`config.mk`:
```
export PLATFORM = asap7
export DESIGN_NAME = control_sequencer
export DESIGN_NICKNAME = d
export VERILOG_FILES = /design/src/rtl/control_sequencer.sv
export SDC_FILE = /design/constraint.sdc
export NUM_CORES = 1
export LEC_CHECK = 0
export BUFFER_PORTS_ARGS = -buffer_cell BUFx2_ASAP7_75t_R
export CAP_MARGIN = 20
export CORE_MARGIN = 1.2
export CORE_UTILIZATION = 30
export CORNER = TC
export DETAILED_ROUTE_END_ITERATION = 8
export PLACE_DENSITY = 0.76
export RECOVER_POWER = 50
export SYNTH_ARGS = -nofsm -noshare
export SYNTH_HDL_FRONTEND = slang
export SYNTH_SLANG_ARGS = --single-unit
export TNS_END_PERCENT = 1
```
`constraint.sdc`:
```
# times in ps, capacitances in fF
create_clock -name Clock -period 160 [get_ports Clock]
set_input_delay 8 -clock Clock [delete_from_list [all_inputs] [get_ports Clock]]
set_output_delay 8 -clock Clock [all_outputs]
set_load 5 [all_outputs]
```
`src/rtl/control_sequencer.sv`:
```
// Moore control sequencer: fetch (T0-T2) then class-dependent execute (T3-T6).
// Optional multiply/divide support is enabled by defining MULDIV_EN.
module control_sequencer (
    input  logic        Clock,
    input  logic        Clear,
    input  logic [31:0] IR,
    input  logic        Stop,
    output logic        PCout,
    output logic        Zlowout,
    output logic        ZHighout,
    output logic        HIout,
    output logic        LOout,
    output logic        MDRout,
    output logic        MARin,
    output logic        PCin,
    output logic        MDRin,
    output logic        IRin,
    output logic        Yin,
    output logic        ZLowIn,
    output logic        ZHighIn,
    output logic        HIin,
    output logic        LOin,
    output logic        IncPC,
    output logic        Read,
    output logic        Gra,
    output logic        Grb,
    output logic        Grc,
    output logic        Rin,
    output logic        Rout,
    output logic [4:0]  ALU_op,
    output logic        Run
);

    typedef enum logic [3:0] {
        StReset,
        StT0,
        StT1,
        StT2,
        StT3,
        StT4,
        StT5,
        StT6,
        StHalt
    } state_e;

    state_e     state_q, state_d;
    logic [4:0] opcode;
    logic       is_alu;
    logic       is_muldiv;
    logic       is_halt;
    logic       unused_ir;

    assign opcode = IR[31:27];
    // Register fields are decoded in the datapath, not here.
    assign unused_ir = ^IR[26:0];

    assign is_alu  = (opcode[4:3] == 2'b01);
    assign is_halt = (opcode == 5'b11011);
`ifdef MULDIV_EN
    assign is_muldiv = (opcode[4:1] == 4'b1000);
`else
    // mul/div fall through to nop, so the MULDIV-only strobes are never driven.
    assign is_muldiv = 1'b0;
`endif

    always_ff @(posedge Clock) begin
        if (Clear) begin
            state_q <= StReset;
        end else begin
            state_q <= state_d;
        end
    end

    always_comb begin
        state_d  = state_q;
        PCout    = 1'b0;
        Zlowout  = 1'b0;
        ZHighout = 1'b0;
        HIout    = 1'b0;
        LOout    = 1'b0;
        MDRout   = 1'b0;
        MARin    = 1'b0;
        PCin     = 1'b0;
        MDRin    = 1'b0;
        IRin     = 1'b0;
        Yin      = 1'b0;
        ZLowIn   = 1'b0;
        ZHighIn  = 1'b0;
        HIin     = 1'b0;
        LOin     = 1'b0;
        IncPC    = 1'b0;
        Read     = 1'b0;
        Gra      = 1'b0;
        Grb      = 1'b0;
        Grc      = 1'b0;
        Rin      = 1'b0;
        Rout     = 1'b0;
        ALU_op   = 5'b00000;
        Run      = 1'b0;

        unique case (state_q)
            StReset: begin
                state_d = StT0;
            end
            StT0: begin
                Run     = 1'b1;
                PCout   = 1'b1;
                MARin   = 1'b1;
                IncPC   = 1'b1;
                ZLowIn  = 1'b1;
                state_d = Stop ? StHalt : StT1;
            end
            StT1: begin
                Run     = 1'b1;
                Zlowout = 1'b1;
                PCin    = 1'b1;
                Read    = 1'b1;
                MDRin   = 1'b1;
                state_d = StT2;
            end
            StT2: begin
                Run     = 1'b1;
                MDRout  = 1'b1;
                IRin    = 1'b1;
                state_d = StT3;
            end
            StT3: begin
                Run = 1'b1;
                if (is_alu || is_muldiv) begin
                    Grb     = 1'b1;
                    Rout    = 1'b1;
                    Yin     = 1'b1;
                    state_d = StT4;
                end else if (is_halt) begin
                    state_d = StHalt;
                end else begin
                    state_d = StT0;
                end
            end
            StT4: begin
                Run     = 1'b1;
                Grc     = 1'b1;
                Rout    = 1'b1;
                ZLowIn  = 1'b1;
                ZHighIn = is_muldiv;
                ALU_op  = opcode;
                state_d = StT5;
            end
            StT5: begin
                Run     = 1'b1;
                Zlowout = 1'b1;
                if (is_muldiv) begin
                    LOin    = 1'b1;
                    state_d = StT6;
                end else begin
                    Gra     = 1'b1;
                    Rin     = 1'b1;
                    state_d = StT0;
                end
            end
            StT6: begin
                Run      = 1'b1;
                ZHighout = is_muldiv;
                HIin     = is_muldiv;
                state_d  = StT0;
            end
            StHalt: begin
                state_d = StHalt;
            end
            default: begin
                state_d = StReset;
            end
        endcase
    end

endmodule

```
# After elaboration in Yosys (flattened, before gate mapping)
# Cells that the tools add are included.
word_totals:
  regBits: 4
  word_cells: 32
classes:
  eq_ne: 10
  n_mux: 16
  reduce_logical: 5
ops:
  columns: ["operator", "count"]
  rows:
  - ["$pmux 4 s7", 1]
  - ["$eq 4x3->1 const B", 4]
  - ["$mux 4", 3]
  - ["$mux 1", 10]
  - ["$eq 4x2->1 const B", 2]
  - ["$reduce_or 7->1", 1]
  - ["$eq 5x5->1 const B", 1]
  - ["$mux 5", 1]
  - ["$eq 4x1->1 const B", 1]
  - ["$eq 4x4->1 const B", 1]
  - ["$logic_not 4->1", 1]
  - ["$reduce_or 2->1", 2]
  - ["$reduce_or 3->1", 1]
  - ["$eq 2x1->1 const B", 1]
  - ["$pmux 1 s2", 1]

# Longest topological paths before layout
# Gate-level depths: netlist of the first run.
logic_depth:
  word_depth: 4
  mapped_depth: 5
  mapped_depth_nobuf: 4

# Worst setup path before layout of the first run
# OpenSTA, ideal clock, no wires.
synth_timing:
  path_kind: "register -> output"
  start: "register state_q[1]"
  end: "output port PCin"
  arrival_ps: 216.7
  required_time_ps: 152.0
  slack_ps: -64.7
  path_stages_with_launch: 5
  path_cell_list: "DFFHQNx1 INVx1 AND3x1 AND2x2 BUFx2"
synth_between:
  elab_chain_len: 2
synth_lines:
  columns: ["item", "line", "text"]
  rows:
  - ["start, declared", "46", "state_e state_q, state_d;"]
  - ["start signal, assigned", "68", "state_q <= StReset;"]
  - ["start signal, assigned", "70", "state_q <= state_d;"]
  - ["$eq 4x2->1", null, null]
  - ["$mux 1", null, null]
  - ["end, declared", "15", "output logic PCin,"]
# Every way passes these cells.

# Final worst setup path of the first run
layout_timing:
  start: "register state_q[2]"
  end: "output port ALU_op[0]"
layout_between:
  elab_chain_len: 2
layout_lines:
  columns: ["item", "line", "text"]
  rows:
  - ["$eq 4x3->1", "101", "unique case (state_q)"]
  - ["$mux 5", "101", null]
  - ["end, declared", "30", "output logic [4:0] ALU_op,"]
# Every way passes these cells.

==> key figures, run 1 <==
GRT
  – Largest net degree at the start of global routing: 9
  – Vias in the first global route: 645
  – GRT M4 Usage: 0.0404
  – M3 Use GR: 0.0804
  – GRT Total Usage: 0.0446
  – Gr busiest metal: M2
  – First-pass GRT wire length: 274 um
  – Global Route M2 Usage: 0.0827
  – Grt total ovfl: 0

Finish
  – Regs by FF count: state_q (4)
  – Final cell count without fillers: 128
  – Nets@finish: 132
  – Max reg flops: 4
  – Share of cells above drive strength 1: 0.719
  – Layout Area Growth over Synthesis: 79.5%
  – ANT cells: 0
  – Final instance area: 11.4 um^2
  – Biggest register: state_q

Worst setup path
  – CP startpoint kind: flip-flop
  – Crit path DAT: 205 ps
  – WP data required: 152 ps
  – Critical Path End Type: primary output
  – Crit Path Class: flip-flop to primary output
  – CP Max Fanout: 8

Logic synthesis
  – Warnings from Yosys: 1
  – Syn_area_per_cell: 0.102 um^2
  – Post-Syn Area: 6.34 um^2
  – Number of synthesized register bits: 4
  – Area share of and/or/nand/nor cells after synthesis: 0.389
  – Post-synthesis sequential area ratio: 0.184
  – XOR/XNOR share of the synthesized area: 0
  – Synth cell count leaders: AND3x1, BUFx2, AND2x2
  – Ys async rst share: 0
  – Yosys cell types: 19
  – Main combinational cell family by area after synthesis: simple AND/OR/NAND/NOR gates
  – Synth top area cells: AND3x1, DFFHQNx1, BUFx2
  – Area share of the largest cell type after synthesis: 0.193
  – Compound-cell area share of the yosys netlist: 0.138
  – Count leader, synth: AND3x1
  – Post-synth top area cell: AND3x1
  – Synth Flop Type: DFFHQNx1
  – Adder-cell share of the synthesized area: 0
  – Post-Synthesis Cells: 62

Place
  – DP Area: 9.42 um^2
  – Post-DP HPWL: 142 um
  – Routability congestion estimate: 0.463
  – IO buf count: 29
  – Placed cell count: 119

Clock tree
  – Root Driver: BUFx2
  – H-tree depth: 1
  – Worst-path clk slew: 12 ps
  – CTS Buffer Depth: 2
  – CTS tree: built
  – Num CTS Buffers: 3
  – Latest clock arrival within the worst-skew pair: 36 ps
  – CTS Sinks: 4

Floorplan
  – Die H: 7.00 um
  – Num ports: 63
  – Starting Density: 0.324
  – Die Area: 49.0 um^2
  – Die width: 7.00 um
  – Area of the core: 19.6 um^2
  – Num rows: 16

STA
  – Worst Skew: 2.10 ps
  – Hold WS: 15.5 ps
  – Fin. max-slew vios: 0
  – Slew headroom: 0.838
  – Min Tclk post-route: 213 ps
  – FMAX: 4700 MHz
  – Worst slew pin tran: 51.9 ps
  – Fin. Hold Viols: 0
  – RSZ-0062 raised after global routing: yes
  – Worst setup margin: -52.9 ps
  – Fin Setup TNS: -1134 ps
  – Final Cycle Share: 1.33
  – Final setup vio count: 26

Routing
  – Via/cell ratio: 4.82
  – Post-DR wirelength/cell: 1.38 um
  – Drt total wl: 176 um
  – Antenna Violating Nets Remaining: 0
  – Vias: 617
  – Iteration-0 DRC Markers: 14
  – First drt pass iteration count: 2
  – Drc violations: 0

Status
  – Violated checks: negative setup slack
  – Status: finished with violations

Power
  – Power Density: 13500 nW/um^2
  – Pleak: 15.3 nW
  – Worst vdd ir: 0.00461 V

Min path
  – Worst Hold Class: input pin to flip-flop

Flow run
  – Max cap viols: 0
[stage by stage]
step           utilization  power [mW]  setup WS, ps
6_report             0.581       0.154         -52.9
3_3_place_gp         0.481       0.104         -21.4
5_1_grt              0.581       0.160         -58.7
3_5_place_dp         0.481       0.104         -24.2
4_1_cts              0.569       0.154         -53.1
2_1_floorplan            -      0.0914         -33.9
[cells by family after synthesis]
family | count (synthesis)
AO/OA/AOI/OAI | 8
other | 1
buffers and inverters | 23
flip-flops | 4
AND/OR/NAND/NOR | 26
[routing by layer]
metal | wire [um] | vias up
M1 | - | 254
M2 | 64 | 305
M3 | 77 | 43
M4 | 24 | 15
M5 | 8 | 0
M6 | 0 | 0
M7 | 0 | -
[power breakdown]
| group | total [mW] | internal, mW | switching, mW |
|---|---|---|---|
| Clock | 0.0387 | 0.0249 | 0.0138 |
| Sequential | 0.0360 | 0.0332 | 0.00278 |
| Combinational | 0.0793 | 0.0379 | 0.0413 |
[placed cells by master, fill, tap and decap left out]
| cell | count |
|---|---|
| BUFx2 | 12 |
| INVx2 | 2 |
| OA21x2 | 4 |
| INVx5 | 1 |
| TIELOx1 | 6 |
| AO21x1 | 1 |
| AND2x4 | 3 |
| NOR2x1 | 1 |
| AOI21x1 | 1 |
| INVx1 | 3 |
| AND4x2 | 3 |
| DFFHQNx2 | 1 |
| AND3x1 | 11 |
| AND2x2 | 4 |
| BUFx3 | 18 |
| BUFx6f | 15 |
| DFFHQNx1 | 3 |
| OAI22x1 | 1 |
| AND3x4 | 4 |
| OA211x2 | 1 |
| INVx8 | 1 |
[critical path, cell delays in order, from the launching register on]
cell and delay, ps:
DFFHQNx1 68, INVx5 13, AND3x4 34, AND3x1 28, BUFx3 24
[final timing paths]
check | depth (start not counted) | end | slack [ps] | start
setup / recovery | 4 | ALU_op[0] | -53 | state_q[2]
hold / removal | 4 | state_q[1] | 15 | Clear
setup reg to reg | 5 | state_q[1] | -37 | state_q[2]
hold reg to reg | 2 | state_q[1] | 90 | state_q[3]
[final cells by class]
type,count,area [um^2]
Inverter,7,0.496
Tap cell,32,0.933
Tie cell,6,0.262
Multi-Input combinational cell,34,3.88
Timing Repair Buffer,41,4.34
Clock buffer,4,0.292
Fill cell,128,8.21
Sequential cell,4,1.18
[timing repair]
item | CTS | global route
setup buffers | 3 | 1
gates resized for setup | 42 | 6
pin swaps | 3 | 2
hold endpoints to repair | 1 | 0
hold buffers | 1 | 0
setup endpoints to repair | 26 | 26
(Power assumes the default switching activity.)
==> run 2: changes to the inputs <==
--- a/config.mk
+++ b/config.mk
@@ -7,12 +7,12 @@
 export LEC_CHECK = 0
 export BUFFER_PORTS_ARGS = -buffer_cell BUFx2_ASAP7_75t_R
 export CAP_MARGIN = 20
-export CORE_MARGIN = 1.2
 export CORE_UTILIZATION = 30
 export CORNER = TC
 export DETAILED_ROUTE_END_ITERATION = 8
 export PLACE_DENSITY = 0.76
 export RECOVER_POWER = 50
+export SKIP_LAST_GASP = 1
 export SYNTH_ARGS = -nofsm -noshare
 export SYNTH_HDL_FRONTEND = slang
 export SYNTH_SLANG_ARGS = --single-unit
==> run 2 against run 1 <==
Compared with the run above:
- the flow still finishes with violations (negative setup slack)
- clock skew is 0.20 ps higher
- power decreased by 4.9%
- fmax is 1.8% higher
- via count is 1.6% lower
- setup slack gained 3.8 ps
- combinational power down 9.0%
- hold slack improved by 0.96 ps
- critical path depth unchanged
- sequential share of layout area up 0.71 points
- register-to-register slack got worse by 11 ps
- die area decreased by 11%
- critical path type unchanged
- critical endpoint is now Yin
- largest cell class is now multi-input gates
==> key figures, run 2 (same netlist as run 1, synthesis figures left out) <==
Status
  – Status: finished with violations
  – Violated checks: negative setup slack

Power
  – Worst vdd ir: 0.00479 V
  – Total power: 0.146 mW
  – P_sw: 0.0562 mW
  – Power Density: 13700 nW/um^2
  – Switching part of the total: 0.384
  – Clock share of power: 0.263
  – Pleak: 13.2 nW
  – Comb pwr share: 0.493
  – Internal power: 0.0902 mW
  – Seq pwr share: 0.244

Clock tree
  – H-tree depth: 1
  – Root Driver: BUFx2
  – Latest clock arrival within the worst-skew pair: 36 ps
  – CTS tree: built
  – Num CTS Buffers: 3
  – CTS Buffer Depth: 2
  – CTS Sinks: 4
  – Worst-path clk slew: 12 ps

Routing
  – Via/cell ratio: 4.78
  – Post-DR wirelength/cell: 1.30 um
  – Drc violations: 0
  – First drt pass iteration count: 2
  – Iteration-0 DRC Markers: 17
  – Antenna Violating Nets Remaining: 0
  – Drt total wl: 165 um
  – Vias: 607

STA
  – Min Tclk post-route: 209 ps
  – Slew headroom: 0.841
  – Worst Skew: 2.30 ps
  – Fin. Hold Viols: 0
  – Worst slew pin tran: 51.0 ps
  – Worst setup margin: -49.2 ps
  – Final setup vio count: 26
  – Fin. max-slew vios: 0
  – RSZ-0062 raised after global routing: yes
  – FMAX: 4780 MHz
  – Final Cycle Share: 1.31

Finish
  – Layout Area Growth over Synthesis: 68.1%
  – Commonest non-fill, non-tap cells in the layout: BUFx3, BUFx2, AND3x1
  – Fill cell count: 110
  – Final cell count without fillers: 127
  – Regs by FF count: state_q (4)
  – Biggest register: state_q
  – Share of cells above drive strength 1: 0.705
  – ANT cells: 0
  – Most common cell after layout, fill and taps aside: BUFx3
  – Max reg flops: 4
  – Final instance area: 10.7 um^2
  – Nets@finish: 131

Floorplan
  – Die width: 6.60 um
  – Die Area: 43.5 um^2
  – Die H: 6.60 um
  – Num ports: 63
  – Starting Density: 0.324
  – Num rows: 16
  – Area of the core: 19.6 um^2

Min path
  – Worst Hold Class: input pin to flip-flop

Worst setup path
  – WP data required: 152 ps
  – CP Max Fanout: 8
  – Worst path slowest cell: DFFHQNx1
  – Critical Path End Type: primary output
  – CP startpoint kind: flip-flop
  – Crit-path cells: INVx5 > AND3x4 > AND3x4 > BUFx6f
  – Crit path DAT: 201 ps
  – Crit Path Class: flip-flop to primary output
  – Most frequent CP cell: AND3x4
  – Max incr delay on CP: 67 ps

GRT
  – Grt total ovfl: 0
  – First-pass GRT wire length: 270 um
  – Largest net degree at the start of global routing: 9
  – GRT Total Usage: 0.0507
  – Vias in the first global route: 646

Place
  – Placed cell count: 119
  – Routability congestion estimate: 0.513
  – Setup slack at placement: -23.2 ps
  – DP Area: 9.48 um^2
  – Post-DP HPWL: 132 um
  – IO buf count: 29

Flow run
  – Max cap viols: 0
==> run 2: layer usage <==
layer	up-vias	GRT usage	wire length [um]
M7	-	0	0
M4	17	0.0535	29
M1	252	-	-
M6	0	0	0
M3	45	0.0868	70
M2	293	0.0899	56
M5	0	0.0233	8
==> run 2: through the flow <==
step                      setup TNS [ps]  hold WS (ps)   util
after global placement              -321          34.0  0.484
after global routing               -1270          16.7  0.544
after CTS                          -1123          15.2  0.541
after floorplan                     -296          16.6      -
after detailed placement            -336          34.5  0.484
final                              -1102          16.4  0.544
==> run 2: what timing repair did <==
item / 4_1_cts / 5_1_grt
endpoints found under the hold margin: 1 / 0
endpoints found under the setup margin: 26 / 26
setup buffers: 3 / 0
hold buffers: 1 / 0
resized for setup: 20 / 4
==> run 2: final cells by class <==
cell class / instances / area [um^2] / share of cell area
timing repair buffer: 40 / 3.63 / 0.341
clock buffer: 4 / 0.292 / 0.0274
sequential: 4 / 1.18 / 0.111
multi-input combinational: 34 / 3.88 / 0.364
inverter: 7 / 0.481 / 0.0451
tap: 32 / 0.933 / 0.0876
tie: 6 / 0.262 / 0.0246
==> run 2: path summary, 6_finish.rpt <==
kind,startpoint,slack (ps),cells past startpoint,to
worst min-delay path,Clear,16,4,state_q[0]
worst max register to register,state_q[2],-48,6,state_q[1]
worst max-delay path,state_q[2],-49,4,Yin
worst min register to register,state_q[3],86,2,state_q[0]
==> run 2: power by group through the flow <==
stage | Combinational [mW] | Clock (mW) | Sequential, mW
after floorplan | 0.0557 | 0 | 0.0357
after global placement | 0.0676 | 0 | 0.0365
after detailed placement | 0.0678 | 0 | 0.0366
after CTS | 0.0712 | 0.0389 | 0.0358
after global routing | 0.0749 | 0.0411 | 0.0359
final | 0.0722 | 0.0385 | 0.0357
==> run 2: worst max-delay path, delay by kind of cell (launching register included) <==
family | cells | cell delay, ps
buf+inv | 2 | 32
flops | 1 | 67
simple gates | 2 | 65
==> run 3: changes to the inputs <==
--- a/config.mk
+++ b/config.mk
@@ -5,12 +5,13 @@
 export SDC_FILE = /design/constraint.sdc
 export NUM_CORES = 1
 export LEC_CHECK = 0
+export ABC_AREA = 1
 export BUFFER_PORTS_ARGS = -buffer_cell BUFx2_ASAP7_75t_R
 export CAP_MARGIN = 20
-export CORE_UTILIZATION = 30
+export CORE_UTILIZATION = 35
 export CORNER = TC
 export DETAILED_ROUTE_END_ITERATION = 8
-export PLACE_DENSITY = 0.76
+export PLACE_DENSITY = 0.8
 export RECOVER_POWER = 50
 export SKIP_LAST_GASP = 1
 export SYNTH_ARGS = -nofsm -noshare
==> constraint.sdc (replaced) <==
# times in ps, capacitances in fF
create_clock -name Clock -period 240 [get_ports Clock]
set_input_delay 12 -clock Clock [delete_from_list [all_inputs] [get_ports Clock]]
set_output_delay 12 -clock Clock [all_outputs]
set_load 5 [all_outputs]
==> run 3 against run 2 <==
Compared with the run above:
- combinational power shrank 16%
- clock power decreased by 48%
- first-iteration DRC count down 94%
- the flow now finishes without violations
- count of clock-buffer cells in the layout decreased by 1
- synthesized area increased by 12%
- final area fell by 3.0%
- setup slack better by 60 ps
- non-clock buffer count is 2 lower
- die area fell by 2.5%
==> key figures, run 3 <==
Clock tree
  – Hold Buf Count CTS: 0
  – CTS tree: built
  – CTS Sinks: 4
  – Root Driver: BUFx2
  – H-tree depth: 1
  – Num CTS Buffers: 3
  – CTS Buffer Depth: 2
  – Latest clock arrival within the worst-skew pair: 34 ps
  – Worst-path clk slew: 9 ps

Finish
  – Max reg flops: 4
  – Regs by FF count: state_q (4)
  – Most common cell after layout, fill and taps aside: BUFx2
  – Layout Area Growth over Synthesis: 45.0%
  – Share of cells above drive strength 1: 0.574
  – Fill cell count: 129
  – Nets@finish: 138
  – Commonest non-fill, non-tap cells in the layout: BUFx2, NOR2x1, AND2x2, TIELOx1
  – Final instance area: 10.3 um^2
  – ANT cells: 0
  – Utilization after layout: 0.534
  – Biggest register: state_q

Logic synthesis
  – Warnings from Yosys: 1
  – Synth cell count leaders: BUFx2, NOR2x1, AND2x2
  – Syn_area_per_cell: 0.103 um^2
  – Ys async rst share: 0
  – Synth top area cells: DFFHQNx1, NOR2x1, BUFx2
  – Post-Synthesis Cells: 69
  – Synth Flop Type: DFFHQNx1
  – Area share of the largest cell type after synthesis: 0.164
  – Yosys cell types: 18
  – Number of synthesized register bits: 4
  – Post-synth top area cell: DFFHQNx1
  – Post-Syn Area: 7.13 um^2
  – Post-synthesis sequential area ratio: 0.164

Worst setup path
  – Crit-path cells: BUFx2 > OR2x2 > NOR2x1 > BUFx2
  – Worst path slowest cell: DFFHQNx1
  – Critical Path End Type: primary output
  – WP data required: 228 ps
  – CP startpoint kind: flip-flop
  – CP Max Fanout: 4
  – Crit Path Class: flip-flop to primary output
  – Max incr delay on CP: 66 ps
  – Most frequent CP cell: BUFx2
  – Crit path DAT: 217 ps

Floorplan
  – Num rows: 16
  – Area of the core: 19.4 um^2
  – Die H: 6.51 um
  – Die Area: 42.4 um^2
  – Die width: 6.51 um
  – Num ports: 63
  – Starting Density: 0.368

Place
  – Post-DP HPWL: 124 um
  – Routability congestion estimate: 0.515
  – IO buf count: 29
  – DP Area: 9.30 um^2

STA
  – Final Cycle Share: 0.954
  – Slew headroom: 0.827
  – Fin Setup TNS: 0 ps
  – Fin. Hold Viols: 0
  – Min Tclk post-route: 229 ps
  – FMAX: 4370 MHz
  – Fin. max-slew vios: 0
  – Worst slew pin tran: 55.5 ps
  – Final setup vio count: 0
  – Hold WS: 9.39 ps
  – Worst Skew: 1.11 ps
  – RSZ-0062 raised after global routing: no

Routing
  – First drt pass iteration count: 2
  – Antenna Violating Nets Remaining: 0
  – Iteration-0 DRC Markers: 1
  – M4 Wirelength: 24 um
  – M3 WL: 62 um
  – Via/cell ratio: 4.37
  – Drc violations: 0
  – Vias: 581
  – Post-DR wirelength/cell: 1.11 um
  – M2 wire length: 53 um
  – Drt total wl: 147 um

Status
  – Status: finished clean

GRT
  – Vias in the first global route: 583
  – GRT Total Usage: 0.0458
  – Grt total ovfl: 0
  – First-pass GRT wire length: 243 um
  – Largest net degree at the start of global routing: 9

Min path
  – Worst Hold Class: input pin to flip-flop

Power
  – Total power: 0.108 mW
  – Pleak: 10.3 nW
  – Power Density: 10400 nW/um^2
  – Worst vdd ir: 0.00277 V

Flow run
  – Max cap viols: 0
[run 3: changes by cell type after synthesis, moves of 2 or more]
cell and change:
NOR3x1 +3, OR2x2 +2, AOI21x1 +4, OAI21x1 +2, NOR2x1 +12, AND4x2 -2
NOR2x2 +2, OA21x2 -4, NAND2x2 +3, AND3x1 -14, NAND2x1 +5
[run 3: timing repair]
item | 4_1_cts | 5_1_grt
setup buffers | 5 | 4
setup endpoints to repair | 8 | 1
pin swaps | 3 | 2
gates resized for setup | 2 | 0
[run 3: path summary, 6_finish.rpt]
kind                                 start  slack [ps]    endpoint  depth (start not counted)
worst max-delay path            state_q[1]          11       MDRin                          4
worst min-delay path                 Clear           9  state_q[0]                          4
worst max register to register  state_q[0]          42  state_q[1]                          5
worst min register to register  state_q[1]          86  state_q[2]                          2
[run 3: metrics by stage]
step / cells / worst slack [ps]
6_report: 133 / 11.0
5_1_grt: 133 / 2.10
4_1_cts: 129 / 0.541
3_5_place_dp: 121 / 21.5
3_3_place_gp: 121 / 23.0
2_1_floorplan: 74 / 24.4
[run 3: cells by family (layout without fill, tap and decap cells)]
| logic type | after synthesis | count (layout) | share of synthesized area |
|---|---|---|---|
| DFF | 4 | 4 | 0.164 |
| AOI/OAI and AO/OA | 7 | 7 | 0.115 |
| and+or+nand+nor | 35 | 35 | 0.501 |
| buffers and inverters | 22 | 49 | 0.215 |
| other | 1 | 6 | 0.00613 |
[run 3: cell type report]
| type | instances | area (um^2) | share of cell area |
|---|---|---|---|
| well taps | 32 | 0.933 | 0.0903 |
| flip-flops and latches | 4 | 1.18 | 0.114 |
| repair buffers | 38 | 2.92 | 0.282 |
| clock buffers | 3 | 0.219 | 0.0212 |
| inverters | 8 | 0.437 | 0.0423 |
| tie cells | 6 | 0.262 | 0.0254 |
| multi-input cells | 42 | 4.39 | 0.425 |
[run 3: routing by layer]
metal,GRT usage,vias to the layer above,share of wire
M1,-,253,-
M2,0.0833,270,0.36
M3,0.0805,43,0.42
M4,0.0390,15,0.16
M5,0.0256,0,0.041
M6,0,0,0
M7,0,-,0
[run 3: report_power, final]
part / internal (mW) / switching [mW] / leakage, nW
sequential: 0.0236 / 0.00322 / 0.946
clock: 0.0125 / 0.00737 / 0.205
combinational: 0.0204 / 0.0404 / 9.10
[run 3: critical path, delay by kind of cell (launching register included)]
family                 cells  cell delay (ps)
buffers and inverters      2               65
and+or+nand+nor            2               50
DFF                        1               66
